File: src/rtl/lifo_pkg.sv
// Shared definitions for the LIFO/FIFO storage family: operation encoding
// and the occupancy-counter width helper.
package lifo_pkg;

  localparam logic [1:0] OP_NONE = 2'b00;
  localparam logic [1:0] OP_PUSH = 2'b01;
  localparam logic [1:0] OP_POP  = 2'b10;
  localparam logic [1:0] OP_SWAP = 2'b11;

  // Wide enough to hold 0..depth inclusive.
  function automatic int CNT_W(input int depth);
    return $clog2(depth + 1);
  endfunction

endpackage

File: src/rtl/lifo_regfile.sv
// WIDTH x DEPTH storage with one synchronous write port and one
// asynchronous read port; contents are deliberately not reset.
module lifo_regfile #(
  parameter int WIDTH = 4,
  parameter int DEPTH = 16,
  parameter int AW    = $clog2(DEPTH)
) (
  input  logic             clk,
  input  logic             we,
  input  logic [AW-1:0]    waddr,
  input  logic [WIDTH-1:0] wdata,
  input  logic [AW-1:0]    raddr,
  output logic [WIDTH-1:0] rdata
);

  logic [WIDTH-1:0] mem [DEPTH];

  always_ff @(posedge clk) begin
    if (we) mem[waddr] <= wdata;
  end

  assign rdata = mem[raddr];

endmodule

File: src/rtl/lifo_stack_param.sv
// Parametrised LIFO stack: push/pop/swap with occupancy count, almost-full,
// sticky overflow/underflow and a one-cycle pop-valid strobe.
module lifo_stack_param
  import lifo_pkg::*;
#(
  parameter int WIDTH     = 4,
  parameter int DEPTH     = 16,
  parameter int AF_MARGIN = 2
) (
  input  logic                       Clk,
  input  logic                       Rst,
  input  logic                       EN,
  input  logic                       PUSH,
  input  logic                       POP,
  input  logic                       CLR_ERR,
  input  logic [WIDTH-1:0]           dataIn,
  output logic [WIDTH-1:0]           dataOut,
  output logic                       VALID,
  output logic [WIDTH-1:0]           TOP,
  output logic [$clog2(DEPTH+1)-1:0] COUNT,
  output logic                       EMPTY,
  output logic                       FULL,
  output logic                       AFULL,
  output logic                       OVF,
  output logic                       UDF
);

  localparam int CW = CNT_W(DEPTH);
  localparam int AW = $clog2(DEPTH);

  logic [1:0]       op;
  logic             we;
  logic [AW-1:0]    waddr;
  logic [AW-1:0]    top_idx;
  logic [WIDTH-1:0] rdata;

  assign op    = EN ? {POP, PUSH} : OP_NONE;
  assign EMPTY = (COUNT == CW'(0));
  assign FULL  = (COUNT == CW'(DEPTH));
  assign AFULL = (COUNT >= CW'(DEPTH - AF_MARGIN));

  // Parking the read index at 0 when empty keeps it inside the array.
  assign top_idx = EMPTY ? '0 : AW'(COUNT - CW'(1));
  assign TOP     = EMPTY ? '0 : rdata;

  always_comb begin
    we    = 1'b0;
    waddr = '0;
    case (op)
      OP_PUSH: begin
        we    = !FULL;
        waddr = AW'(COUNT);
      end
      OP_SWAP: begin
        we    = !EMPTY;
        waddr = top_idx;
      end
      default: ;
    endcase
  end

  lifo_regfile #(
    .WIDTH (WIDTH),
    .DEPTH (DEPTH),
    .AW    (AW)
  ) u_regfile (
    .clk   (Clk),
    .we    (we),
    .waddr (waddr),
    .wdata (dataIn),
    .raddr (top_idx),
    .rdata (rdata)
  );

  always_ff @(posedge Clk or negedge Rst) begin
    if (!Rst) begin
      COUNT   <= '0;
      dataOut <= '0;
      VALID   <= 1'b0;
      OVF     <= 1'b0;
      UDF     <= 1'b0;
    end else begin
      VALID <= 1'b0;
      // Clear first so an error raised on the same edge takes precedence.
      if (CLR_ERR) begin
        OVF <= 1'b0;
        UDF <= 1'b0;
      end
      case (op)
        OP_PUSH: begin
          if (FULL) OVF <= 1'b1;
          else      COUNT <= COUNT + CW'(1);
        end
        OP_POP: begin
          if (EMPTY) begin
            UDF <= 1'b1;
          end else begin
            dataOut <= rdata;
            COUNT   <= COUNT - CW'(1);
            VALID   <= 1'b1;
          end
        end
        OP_SWAP: begin
          dataOut <= EMPTY ? dataIn : rdata;
          VALID   <= 1'b1;
        end
        default: ;
      endcase
    end
  end

endmodule

File: config.mk
export PLATFORM = ihp-sg13g2
export DESIGN_NAME = lifo_stack_param
export DESIGN_NICKNAME = d
export VERILOG_FILES = /design/src/rtl/lifo_pkg.sv /design/src/rtl/lifo_regfile.sv /design/src/rtl/lifo_stack_param.sv
export SDC_FILE = /design/constraint.sdc
export NUM_CORES = 1
export LEC_CHECK = 0
export BUFFER_PORTS_ARGS = -buffer_cell sg13g2_buf_2
export CORE_MARGIN = 22
export CORE_UTILIZATION = 60
export DETAILED_ROUTE_END_ITERATION = 8
export PLACE_DENSITY = 0.89
export SLEW_MARGIN = 20
export SYNTH_ARGS = -nofsm -noshare
export SYNTH_HDL_FRONTEND = slang
export SYNTH_SLANG_ARGS = --single-unit
export TNS_END_PERCENT = 10
File: constraint.sdc
create_clock -name Clk -period 1.7 [get_ports Clk]
set_clock_uncertainty 0.1 [all_clocks]
set_input_delay 0.17 -clock Clk [delete_from_list [all_inputs] [get_ports Clk]]
set_output_delay 0.17 -clock Clk [all_outputs]
set_load 0.01 [all_outputs]
* Yosys cells after proc, flatten, opt, wreduce, memory -nomap -nowiden *
Memory sizes are Yosys's and may differ from the RTL's.
Index checks and enable logic that the tools add are counted.

word-level totals
  register bits after elaboration = 12
  bits in writable memories = 64
  input port bits = 10
  output and inout port bits = 19
  logic and storage cells = 43
  memories = 1

operators by class
  add/subtract/negate cells = 2
  $lt $le $gt $ge = 1
  equality and inequality tests = 6
  multiplexer cells = 21
  reductions and logical operators = 7

memories
  name           depth  bits a word  rd ports  clocked after Yosys merged registers in  wr ports  line                source
  u_regfile.mem  16     4            1         0                                        1         lifo_regfile.sv:16  logic [WIDTH-1:0] mem [DEPTH];

operators with widths
  operator                                             count
  2-to-1 mux 4 bit                                     4
  one-hot mux 4 bit (2 select lines)                   2
  2-to-1 mux 5 bit                                     2
  one-hot mux 5 bit (2 select lines)                   1
  2-to-1 mux 1 bit                                     9
  adder 5 x 1 -> 5 bit, second input constant          1
  == test 5 bit, second input constant                 1
  >= comparator 5 x 4 -> 1 bit, second input constant  1
  zero test 5 bit                                      1
  subtractor 5 x 1 -> 5 bit, second input constant     1
  == test 2 bit, second input constant                 2
  != test 2 bit, second input constant                 2
  one-hot mux 1 bit (2 select lines)                   2
  nonzero test 2 bit                                   2
  AND reduction 3 bit                                  1
  == test 2 x 1 -> 1 bit, second input constant        1
  zero test 1 bit                                      2
  2-to-1 mux 2 bit                                     1
  AND reduction 2 bit                                  1

* Depth between registers and ports, before layout *
Gate-level depths: netlist of run 1.

  word-level depth = 5
  depth in mapped cells = 11
  depth with buffers taken out = 7

* Hierarchy *
Synthesis of run 1 repeated with hierarchy kept, for this count alone.

unflattened totals
  cell total of the unflattened synthesis = 317
  area total of the unflattened synthesis = 7,076.0 µm²

modules (own cells, without submodules)
  module            times used  cells each  area an instance (µm²)  sequential area each (µm²)
  lifo_regfile      1           195         5,450.3                 3,135.3
  lifo_stack_param  1           122         1,625.7                 587.9

* Least setup slack after synthesis of run 1 *
OpenSTA, ideal clock, no wires.

  path type = flip-flop to flip-flop
  from = register COUNT[2]
  to = memory u_regfile.mem[15][0]
  setup time = 0.122 ns
  arrival = 1.349 ns
  data required time = 1.478 ns
  path slack = 0.129 ns
  stages on the path, launching flop included = 10
  buffers on the path = 2
  period minus slack after synthesis = 1.571 ns
  path through = dfrbpq_1 -> buf_8 -> or3_1 -> nor2_2 -> a21o_2 -> buf_8 -> a21oi_2 -> o21ai_1 -> nor2b_2 -> mux2_1

between the ends
  word-level cells in the longest chain between the ends = 5
  elaborated cells between the ends (all ways) = 10
  those cells by class = add/sub: 1; eq/ne: 1; mux: 5; reduce/logical: 3

RTL lines
  what                                                                               line                    source
  from (decl)                                                                        lifo_stack_param.sv:20  output logic [$clog2(DEPTH+1)-1:0] COUNT,
  from (signal assigned)                                                             lifo_stack_param.sv:92  else COUNT <= COUNT + CW'(1);
  from (signal assigned)                                                             lifo_stack_param.sv:99  COUNT <= COUNT - CW'(1);
  parallel branches: the longest is 5 deep, another holds subtractor 5 x 1 -> 5 bit  n/a
  to (decl)                                                                          lifo_regfile.sv:16

Several ways; the timed one is not identified.

* Final worst setup path of run 1 *
  from = register COUNT[1]
  to = output TOP[1]

between the ends
  word-level cells in the longest chain between the ends = 4
  elaborated cells between the ends (all ways) = 5
  those cells by class = add/sub: 1; mux: 2; reduce/logical: 1; memory: 1

RTL lines
  what                                                                 line                    source
  subtractor 5 x 1 -> 5 bit / zero test 5 bit (equally long branches)  n/a
  2-to-1 mux 4 bit                                                     lifo_stack_param.sv:43  assign top_idx = EMPTY ? '0 : AW'(COUNT - CW'(1));
  memory (16 x 4 bit)                                                  n/a
  2-to-1 mux 4 bit (*)                                                 lifo_stack_param.sv:44  assign TOP = EMPTY ? '0 : rdata;
  to (decl)                                                            lifo_stack_param.sv:19  output logic [WIDTH-1:0] TOP,

Every way passes the cells marked *; elsewhere a longest branch is shown, timed or not.

==> results of run 1 <==
-- metal layers --
layer   vias to the layer above  global-route usage (%)
Metal4                       29                    2.34
Metal3                      416                    13.7
Metal2                     1742                    23.5
Metal1                     1740                       -
Metal5                        -                       0
-- stage by stage --
step / TNS [ns] / setup WS (ns) / hold slack [ns]
floorplan: 0 / 0.129 / 0.163
global placement: 0 / 0.0420 / 0.180
detailed placement: 0 / 0.0329 / 0.179
CTS: -0.823 / -0.221 / 0.0355
global route: -5.29 / -0.461 / 0.107
finish: -1.87 / -0.351 / 0.107
-- worst paths after layout --
kind	startpoint	slack (ns)	endpoint
setup reg to reg	COUNT[1]	-0.12	dataOut[2]
min in group asynchronous	Rst	0.32	COUNT[0]
hold reg to reg	u_regfile.mem[9][3]	0.21	u_regfile.mem[9][3]
hold / removal	EN	0.11	VALID
setup / recovery	COUNT[1]	-0.35	TOP[1]
max in group asynchronous	Rst	0.88	dataOut[0]
-- cells by family after synthesis --
logic type	share of synthesized area (%)
simple gates	15.6
mux	19.7
flops	49.1
compound gates	8.65
buf+inv	5.12
xor+xnor	1.72
other cells	0.0957
-- power breakdown --
part	switching, mW	internal, mW
sequential	0.382	3.46
clock	0.483	0.716
combinational	1.84	1.72
total	2.70	5.90
-- flip-flops by register name, summed over array words and instances (netlist names) --
signal,flops
VALID,1
dataOut,4
OVF,1
COUNT,5
UDF,1
u_regfile.mem,64
-- worst max-delay path: stages (launching register included) --
cell and delay [ns]:
dfrbpq_2 0.22, buf_1 0.14, nor3_2 0.14, buf_4 0.15, nand4_1 0.15, nand4_1 0.10, and3_2 0.18, o21ai_1 0.08
and2_1 0.11, nor2_1 0.07, buf_2 0.10
-- timing repair --
item	in CTS	in global routing
setup buffers	12	18
hold buffers	6	0
resized for setup	22	39
gates cloned	0	0
setup endpoints to repair	4	69
pin swaps	12	26
endpoints found under the hold margin	10	0
-- area by class of cell --
class | count | area (sq um) | share of cell area, %
inverters | 16 | 94.3 | 1.01
repair buffers | 115 | 1080 | 11.6
flip-flops and latches | 76 | 3730 | 39.8
clock inverters | 4 | 21.8 | 0.232
tie cells | 64 | 464 | 4.96
multi-input cells | 282 | 3580 | 38.2
clock buffers | 17 | 392 | 4.18
-- cells in the mapped netlist, drive strengths merged (5+ instances only) --
| cell type | count | area (sq um) |
|---|---|---|
| a21oi | 19 | 183 |
| a221oi | 6 | 87.1 |
| a22oi | 9 | 97.6 |
| and2 | 6 | 54.4 |
| buf | 30 | 296 |
| dfrbpq | 76 | 3720 |
| inv | 16 | 92.5 |
| mux2 | 74 | 1340 |
| nand2 | 46 | 363 |
| nand2b | 8 | 78.0 |
| nand3 | 10 | 90.7 |
| nand4 | 5 | 54.4 |
| nor2 | 26 | 196 |
| nor2b | 9 | 92.5 |
| o21ai | 26 | 236 |
| or2 | 5 | 45.4 |
| or3 | 6 | 76.2 |
| xnor2 | 7 | 102 |
==> impl_metrics.ini, run 1 <==
[run_status]
violations = fanout limit, setup timing
outcome = finished, violations left

[clock_network]
clkSlewWorstSetupHoldPaths_ns = 0.04
clock_latency_ns = 0.34
htreeDepth = 4
numClockSinks = 76
cts_buffers = 17
clock_path_buffers = 2
clock_tree.root_cell = buf_4
cts_tree = done

[routing]
metal2Wirelength_mm = 8.23
vias_per_cell = 6.84
top_layer_used = Metal5
drt_iter0_markers = 312
drc = 0
dr_wl_metal4_mm = 3.14
drt-pass1-iter-count = 4
wl_metal3_mm = 7.36
wl_mm = 18.9
vias = 3927
antenna_left = 0
wl_per_cell_microns = 33.0

[worst_setup_path]
cp_data_required_time_ns = 1.43
reg2reg_depth = 12
cp.arrival_ns = 1.78
cp-start-kind = flop
end_kind = output port
worstPathMaxFanout = 7
crit_type = flop to output port

[hold_path]
hp-class = input pin to flop
hold_depth = 3

[logic_synthesis]
yosysSeqAreaShare_pct = 49.1
syn_inst = 405
synthFlopType = dfrbpq_1
syn-mean-instance-area_sq_um = 18.7
yosysWarnings = 1
synth_area_sq_um = 7590
synth-seq-cells = 76
synth_cell_types = 38

[floorplanning]
nWellTaps = 0
die_h_microns = 156
rows = 29
fp.dieArea_sq_um = 24500
pin_count = 29
start_util_pct = 61.6
core_sq_um = 12300
die_w_microns = 156

[cells_and_area]
nNetsFinal = 582
final_cell_mix = mux2_1, dfrbpq_1, tiehi, buf_1, buf_2
instances_no_fill = 574
design_area_sq_um = 9370
final_common_cell = mux2_1
nFillCells = 438
antenna_cells = 0
area_delta_synth_final_pct = 23.5
drive_gt1_share_pct = 22.0
post-route-util_pct = 76.1

[timing]
max-slew-margin-rel_pct = 86.0
post-route-min-period_ns = 2.05
setup_viol = 30
hold_viol_final = 0
slew_viol_final = 0
fin_ws_ns = -0.351
max_freq_mhz = 488
min_period_over_period_pct = 121
rsz0062_at_grt = true
drv_fanout = 1
tightest_slew_ns = 0.351

[global_route]
grt_use_total_pct = 9.51
overflow = 0
grt_pass1_vias = 3597
grt_antenna_before_repair = 0
grt_pass1_wl_mm = 25.3
grt_max_degree = 17

[placed_design]
gp_congestion = 0.562
hpwl_mm = 12.3
portBuffers = 28
place_inst = 517
dpl_cell_area_sq_um = 8380

[power_and_ir_drop]
ir_drop_v = 0.00958
p_per_area_nw_per_um2 = 918
power_leakage_nw = 264
power_mw = 8.60

[flow_run]
drv_cap = 0
Note: power is estimated with default switching activity, not from simulation.
==> run 2: changes to the inputs <==
--- a/config.mk
+++ b/config.mk
@@ -6,10 +6,13 @@
 export NUM_CORES = 1
 export LEC_CHECK = 0
 export BUFFER_PORTS_ARGS = -buffer_cell sg13g2_buf_2
+export CELL_PAD_IN_SITES_DETAIL_PLACEMENT = 1
+export CELL_PAD_IN_SITES_GLOBAL_PLACEMENT = 2
 export CORE_MARGIN = 22
-export CORE_UTILIZATION = 60
+export CORE_UTILIZATION = 43
 export DETAILED_ROUTE_END_ITERATION = 8
 export PLACE_DENSITY = 0.89
+export SKIP_LAST_GASP = 1
 export SLEW_MARGIN = 20
 export SYNTH_ARGS = -nofsm -noshare
 export SYNTH_HDL_FRONTEND = slang
==> run 2 against run 1 <==
  * The flow still finishes with violations (fanout limit, setup timing)
  * Via count down 9.3%
  * Critical path depth unchanged
  * Clock-buffer cell count unchanged
  * Wire length down 3.2%
  * Worst hold slack worse by 0.036 ns
  * Design area up 0.56%
  * Global-route usage down 1.2 points
  * Register-to-register slack worse by 0.15 ns
  * Combinational power down 6%
  * Flip-flop and latch count unchanged
  * Fmax up 2.8%
  * Critical endpoint unchanged
  * Highest routed layer is now Metal4
==> impl_metrics.ini, run 2 (same netlist as run 1, synthesis figures left out) <==
[cells_and_area]
final_cell_mix = buf_1, mux2_1, dfrbpq_1, tiehi
nNetsFinal = 601
nFillCells = 1126
area_delta_synth_final_pct = 24.2
largest_reg_flops = 64
drive_gt1_share_pct = 17.2
final_common_cell = buf_1
multi_input_area_sq_um = 3510
top_register = u_regfile.mem
antenna_cells = 0
reg_top3 = u_regfile.mem (64), COUNT (5), dataOut (4)
post-route-util_pct = 55.3
regArea_sq_um = 3730

[run_status]
outcome = finished, violations left
violations = fanout limit, setup timing

[clock_network]
clkSlewWorstSetupHoldPaths_ns = 0.04
cts_tree = done
clock_path_buffers = 2
clock_tree.root_cell = buf_4
numClockSinks = 76
cts_buffers = 17
htreeDepth = 4
clock_latency_ns = 0.34

[global_route]
grt_pass1_wl_mm = 28.4
grt_pass1_vias = 3803
grt_use_total_pct = 8.36
grt_max_degree = 17
grt_antenna_before_repair = 0
overflow = 0

[worst_setup_path]
cp_data_required_time_ns = 1.43
worstPathMaxFanout = 6
cp-start-kind = flop
crit_type = flop to output port
cp.arrival_ns = 1.73
end_kind = output port

[floorplanning]
start_util_pct = 44.6
die_h_microns = 177
die_w_microns = 177
core_sq_um = 17000
pin_count = 29
rows = 34
nWellTaps = 0
fp.dieArea_sq_um = 31300

[timing]
fin_ws_ns = -0.296
min_period_over_period_pct = 117
post-route-min-period_ns = 2.00
rsz0062_at_grt = true
max_freq_mhz = 501
whs_ns = 0.0713
setup_viol = 43
slew_viol_final = 0
max-slew-margin-rel_pct = 86.8
drv_fanout = 1
hold_viol_final = 0
tightest_slew_ns = 0.332

[power_and_ir_drop]
power_leakage_nw = 472
ir_drop_v = 0.0124
p_per_area_nw_per_um2 = 889
power_mw = 8.38

[placed_design]
dp_slack_ns = -0.0371
gp_congestion = 0.500
portBuffers = 28
hpwl_mm = 13.6

[hold_path]
hp-class = input pin to flop

[flow_run]
drv_cap = 0

[routing]
vias = 3563
wl_mm = 18.3
drt_iter0_markers = 172
drc = 0
drt-pass1-iter-count = 4
wl_per_cell_microns = 30.9
antenna_left = 0
vias_per_cell = 6.01
## run 2: cell types whose count changed in the layout (fill, tap and decap cells not counted), moves of 3 or more
cell | before | now
a21oi_1 | 11 | 15
buf_2 | 42 | 37
a21oi_2 | 8 | 4
nor2_1 | 20 | 23
nand2_2 | 14 | 9
buf_1 | 57 | 80
nand2_1 | 32 | 37
nor2_2 | 6 | 3
## run 2: final cells by class
cell class                 count  share of cell area [%]
clock buffer                  17                    4.16
clock inverter                 4                   0.231
inverter                      16                    1.00
multi-input combinational    282                    37.2
sequential                    76                    39.6
tie                           64                    4.93
timing repair buffer         134                    12.8
## run 2: path summary, 6_finish.rpt
path | start | endpoint | slack, ns | cells past startpoint
setup / recovery | COUNT[2] | TOP[1] | -0.30 | 10
hold / removal | PUSH | VALID | 0.07 | 3
setup reg to reg | COUNT[3] | dataOut[3] | -0.27 | 16
hold reg to reg | OVF | OVF | 0.19 | 2
max in group asynchronous | Rst | VALID | 0.88 | 3
min in group asynchronous | Rst | COUNT[1] | 0.34 | 2
## run 2: critical path, stage by stage, from the launching register on
cell      delay, ns
dfrbpq_2       0.21
buf_8          0.09
nor4_2         0.19
nand2_2        0.09
buf_4          0.09
nand2_2        0.09
mux4_1         0.28
a22oi_1        0.09
and2_2         0.13
nor2_1         0.04
buf_2          0.08
## run 2: through the flow
stage / setup TNS, ns / cells / area, sq um
after floorplan: 0 / 468 / 8050
after global placement: 0 / 523 / 8450
after detailed placement: -0.128 / 523 / 8450
after CTS: -3.63 / 600 / 9400
after global routing: -10.51 / 593 / 9420
final: -4.36 / 593 / 9420
## run 2: repair_timing
| action | in CTS | in global routing |
|---|---|---|
| endpoints found under the hold margin | 19 | 0 |
| setup buffers | 50 | 11 |
| hold buffers | 6 | 0 |
| setup endpoints to repair | 44 | 68 |
| resized for setup | 21 | 9 |
| cloned | 0 | 0 |
| pin swaps | 16 | 11 |
## run 2: per-layer routing
metal,track usage [%],vias up,routed length [microns]
Metal5,0,-,0
Metal4,0.262,0,840
Metal3,12.8,102,8080
Metal2,21.4,1675,9410
Metal1,-,1786,-
## run 2: where the power goes
group	switching (mW)	total (mW)	internal, mW
Clock	0.487	1.20	0.716
Combinational	1.68	3.36	1.68
Sequential	0.352	3.82	3.46
Total	2.52	8.38	5.86
==> run 3: changes to the inputs <==
--- a/config.mk
+++ b/config.mk
@@ -5,13 +5,14 @@
 export SDC_FILE = /design/constraint.sdc
 export NUM_CORES = 1
 export LEC_CHECK = 0
+export ABC_AREA = 1
 export BUFFER_PORTS_ARGS = -buffer_cell sg13g2_buf_2
 export CELL_PAD_IN_SITES_DETAIL_PLACEMENT = 1
 export CELL_PAD_IN_SITES_GLOBAL_PLACEMENT = 2
 export CORE_MARGIN = 22
-export CORE_UTILIZATION = 43
+export CORE_UTILIZATION = 39
 export DETAILED_ROUTE_END_ITERATION = 8
-export PLACE_DENSITY = 0.89
+export PLACE_DENSITY = 0.88
 export SKIP_LAST_GASP = 1
 export SLEW_MARGIN = 20
 export SYNTH_ARGS = -nofsm -noshare
==> run 3 against run 2 <==
  * Clock power about the same
  * The run still ends with fanout limit, setup timing unresolved
  * Combinational power decreased by 8.6%
  * Cell count increased by 10%
  * Global-route usage decreased by 1.1 points
  * Via count increased by 4.5%
  * Core utilization decreased by 5.5 points
  * Design area decreased by 5.3%
  * Wire length decreased by 9.5%
  * Worst hold slack improved by 0.035 ns
==> impl_metrics.ini, run 3 <==
[worst_setup_path]
path_cells = nor2_2 -> buf_2 -> xnor2_1 -> buf_2 -> nand2b_2 -> nand2b_1 -> nand3_1 -> nand2_1 -> nand3_1 -> a21oi_1 -> buf_2
r2r_end = dataOut[3]
end_kind = output port
cp.arrival_ns = 1.64
cp-start-kind = flop
cpMostUsedCell = buf_2
worstPathMaxFanout = 5
reg2reg_depth = 18
slowest_stage = dfrbpq_2
crit_type = flop to output port
r2r-start = COUNT[1]
reg2reg_slack_ns = -0.18
cp_data_required_time_ns = 1.43
critical_path.max_stage_delay_ns = 0.19

[power_and_ir_drop]
power_leakage_nw = 537
power_mw = 7.84
ir_drop_v = 0.0168
p_per_area_nw_per_um2 = 879

[timing]
post-route-min-period_ns = 1.91
drv_fanout = 1
whs_ns = 0.106
max_freq_mhz = 523
max-slew-margin-rel_pct = 86.8
fin_ws_ns = -0.214
rsz0062_at_grt = true
min_period_over_period_pct = 113
hold_viol_final = 0
slew_viol_final = 0
tightest_slew_ns = 0.332
setup_viol = 10

[floorplanning]
pin_count = 29
fp.dieArea_sq_um = 32200
nWellTaps = 0
core_sq_um = 17900
die_w_microns = 180
die_h_microns = 180
rows = 35
start_util_pct = 40.0

[logic_synthesis]
synthSimpleGateAreaFrac_pct = 29.4
synth.mux.area_fraction_pct = 0.506
synth_area_sq_um = 7170
yosys.area.top_type = dfrbpq_1
synth_commonest_cells = nand2_1, dfrbpq_1, o21ai_1
synthTopCellsByArea = dfrbpq_1, nand2_1, o21ai_1, nand3_1, inv_1
yosysWarnings = 1
yosysSeqAreaShare_pct = 51.9
syn-mean-instance-area_sq_um = 14.8
synthXorXnorAreaFrac_pct = 1.01
synth_most_common_cell = nand2_1
synth_top_area_share_pct = 51.9
synth_comb_area_leader = simple AND/OR/NAND/NOR gates
syn_inst = 486
synth_compound_area_share_pct = 11.9
synthFlopType = dfrbpq_1
synth-seq-cells = 76
synth_cell_types = 24

[global_route]
overflow = 0
grt_antenna_before_repair = 0
grt_pass1_vias = 4011
grt_use_total_pct = 7.21
grt_max_degree = 17
grt_pass1_wl_mm = 26.0

[run_status]
outcome = finished, violations left
violations = fanout limit, setup timing

[cells_and_area]
largest_reg_flops = 64
top_register = u_regfile.mem
antenna_cells = 0
reg_top3 = u_regfile.mem (64), COUNT (5), dataOut (4)
nNetsFinal = 661
final_common_cell = nand2_1
drive_gt1_share_pct = 16.2
multi_input_area_sq_um = 3110
nFillCells = 1290
regArea_sq_um = 3730
area_delta_synth_final_pct = 24.4
final_cell_mix = nand2_1, dfrbpq_1, o21ai_1, tiehi, nand3_1

[hold_path]
hold_depth = 5
hp-class = input pin to flop
min_to = OVF
worstHoldStart = POP

[routing]
vias = 3723
drt_iter0_markers = 130
wl_mm = 16.6
drt-pass1-iter-count = 4
dr_wl_metal4_microns = 291
drc = 0
wl_metal3_mm = 7.70
vias_per_cell = 5.70
metal2Wirelength_mm = 8.60
antenna_left = 0
wl_per_cell_microns = 25.4

[clock_network]
clock_tree.root_cell = buf_4
htreeDepth = 4
cts_tree = done
numClockSinks = 76
clock_latency_ns = 0.34
cts_buffers = 17
clock_path_buffers = 2
clkSlewWorstSetupHoldPaths_ns = 0.04

[placed_design]
gp_congestion = 0.461
hpwl_mm = 12.4
portBuffers = 28

[flow_run]
drv_cap = 0
## run 3: report_power, final
part	internal (mW)	switching (mW)
combinational	1.31	1.75
sequential	3.32	0.237
clock	0.716	0.506
total	5.35	2.49
## run 3: worst max path at each step
stage | from | endpoint | slack (ns)
after detailed placement | COUNT[1] | TOP[1] | -0.02
final | COUNT[1] | TOP[3] | -0.21
after CTS | COUNT[0] | TOP[3] | -0.23
after global routing | COUNT[0] | TOP[3] | -0.35
after global placement | COUNT[1] | u_regfile.mem[0][1] | 0.01
after floorplan | COUNT[0] | u_regfile.mem[0][0] | 0.13
## run 3: cells by family after synthesis
group | count (synthesis)
AO/OA/AOI/OAI | 94
XOR/XNOR | 5
buffers and inverters | 56
flip-flops | 76
multiplexers | 2
other | 1
AND/OR/NAND/NOR | 252
## run 3: what timing repair did
item,CTS,global route
setup endpoints to repair,20,70
setup buffers,15,9
endpoints found under the hold margin,10,0
pin swaps,9,17
resized for setup,20,18
hold buffers,8,0
## run 3: area by class of cell
type                            instances  area share (%)
Sequential cell                        76            41.8
Multi-Input combinational cell        353            34.8
Timing Repair Buffer                  104            11.3
Tie cell                               64            5.21
Clock buffer                           17            4.39
Inverter                               35            2.26
Clock inverter                          4           0.244
## run 3: through the flow
step	utilization [%]	setup TNS, ns	cells	cell area [sq um]	setup slack (ns)
floorplan	-	0	549	7630	0.129
global placement	44.9	0	600	8050	0.0139
detailed placement	44.9	-0.0755	600	8050	-0.0229
CTS	49.0	-1.05	644	8770	-0.232
global route	49.8	-5.44	653	8920	-0.349
finish	49.8	-1.08	653	8920	-0.214
## run 3: critical path, delay by kind of cell, from the launching register on
kind	cells	cell delay, ns
and+or+nand+nor	6	0.54
buffers and inverters	3	0.36
DFF	1	0.19
xor gates and xnor gates	1	0.12
AOI/OAI and AO/OA	1	0.11
## run 3: per-layer routing
layer / GRT usage (%) / share of wire (%)
Metal2: 17.0 / 52
Metal4: 0.0717 / 1.8
Metal5: 0 / 0
Metal3: 12.3 / 46
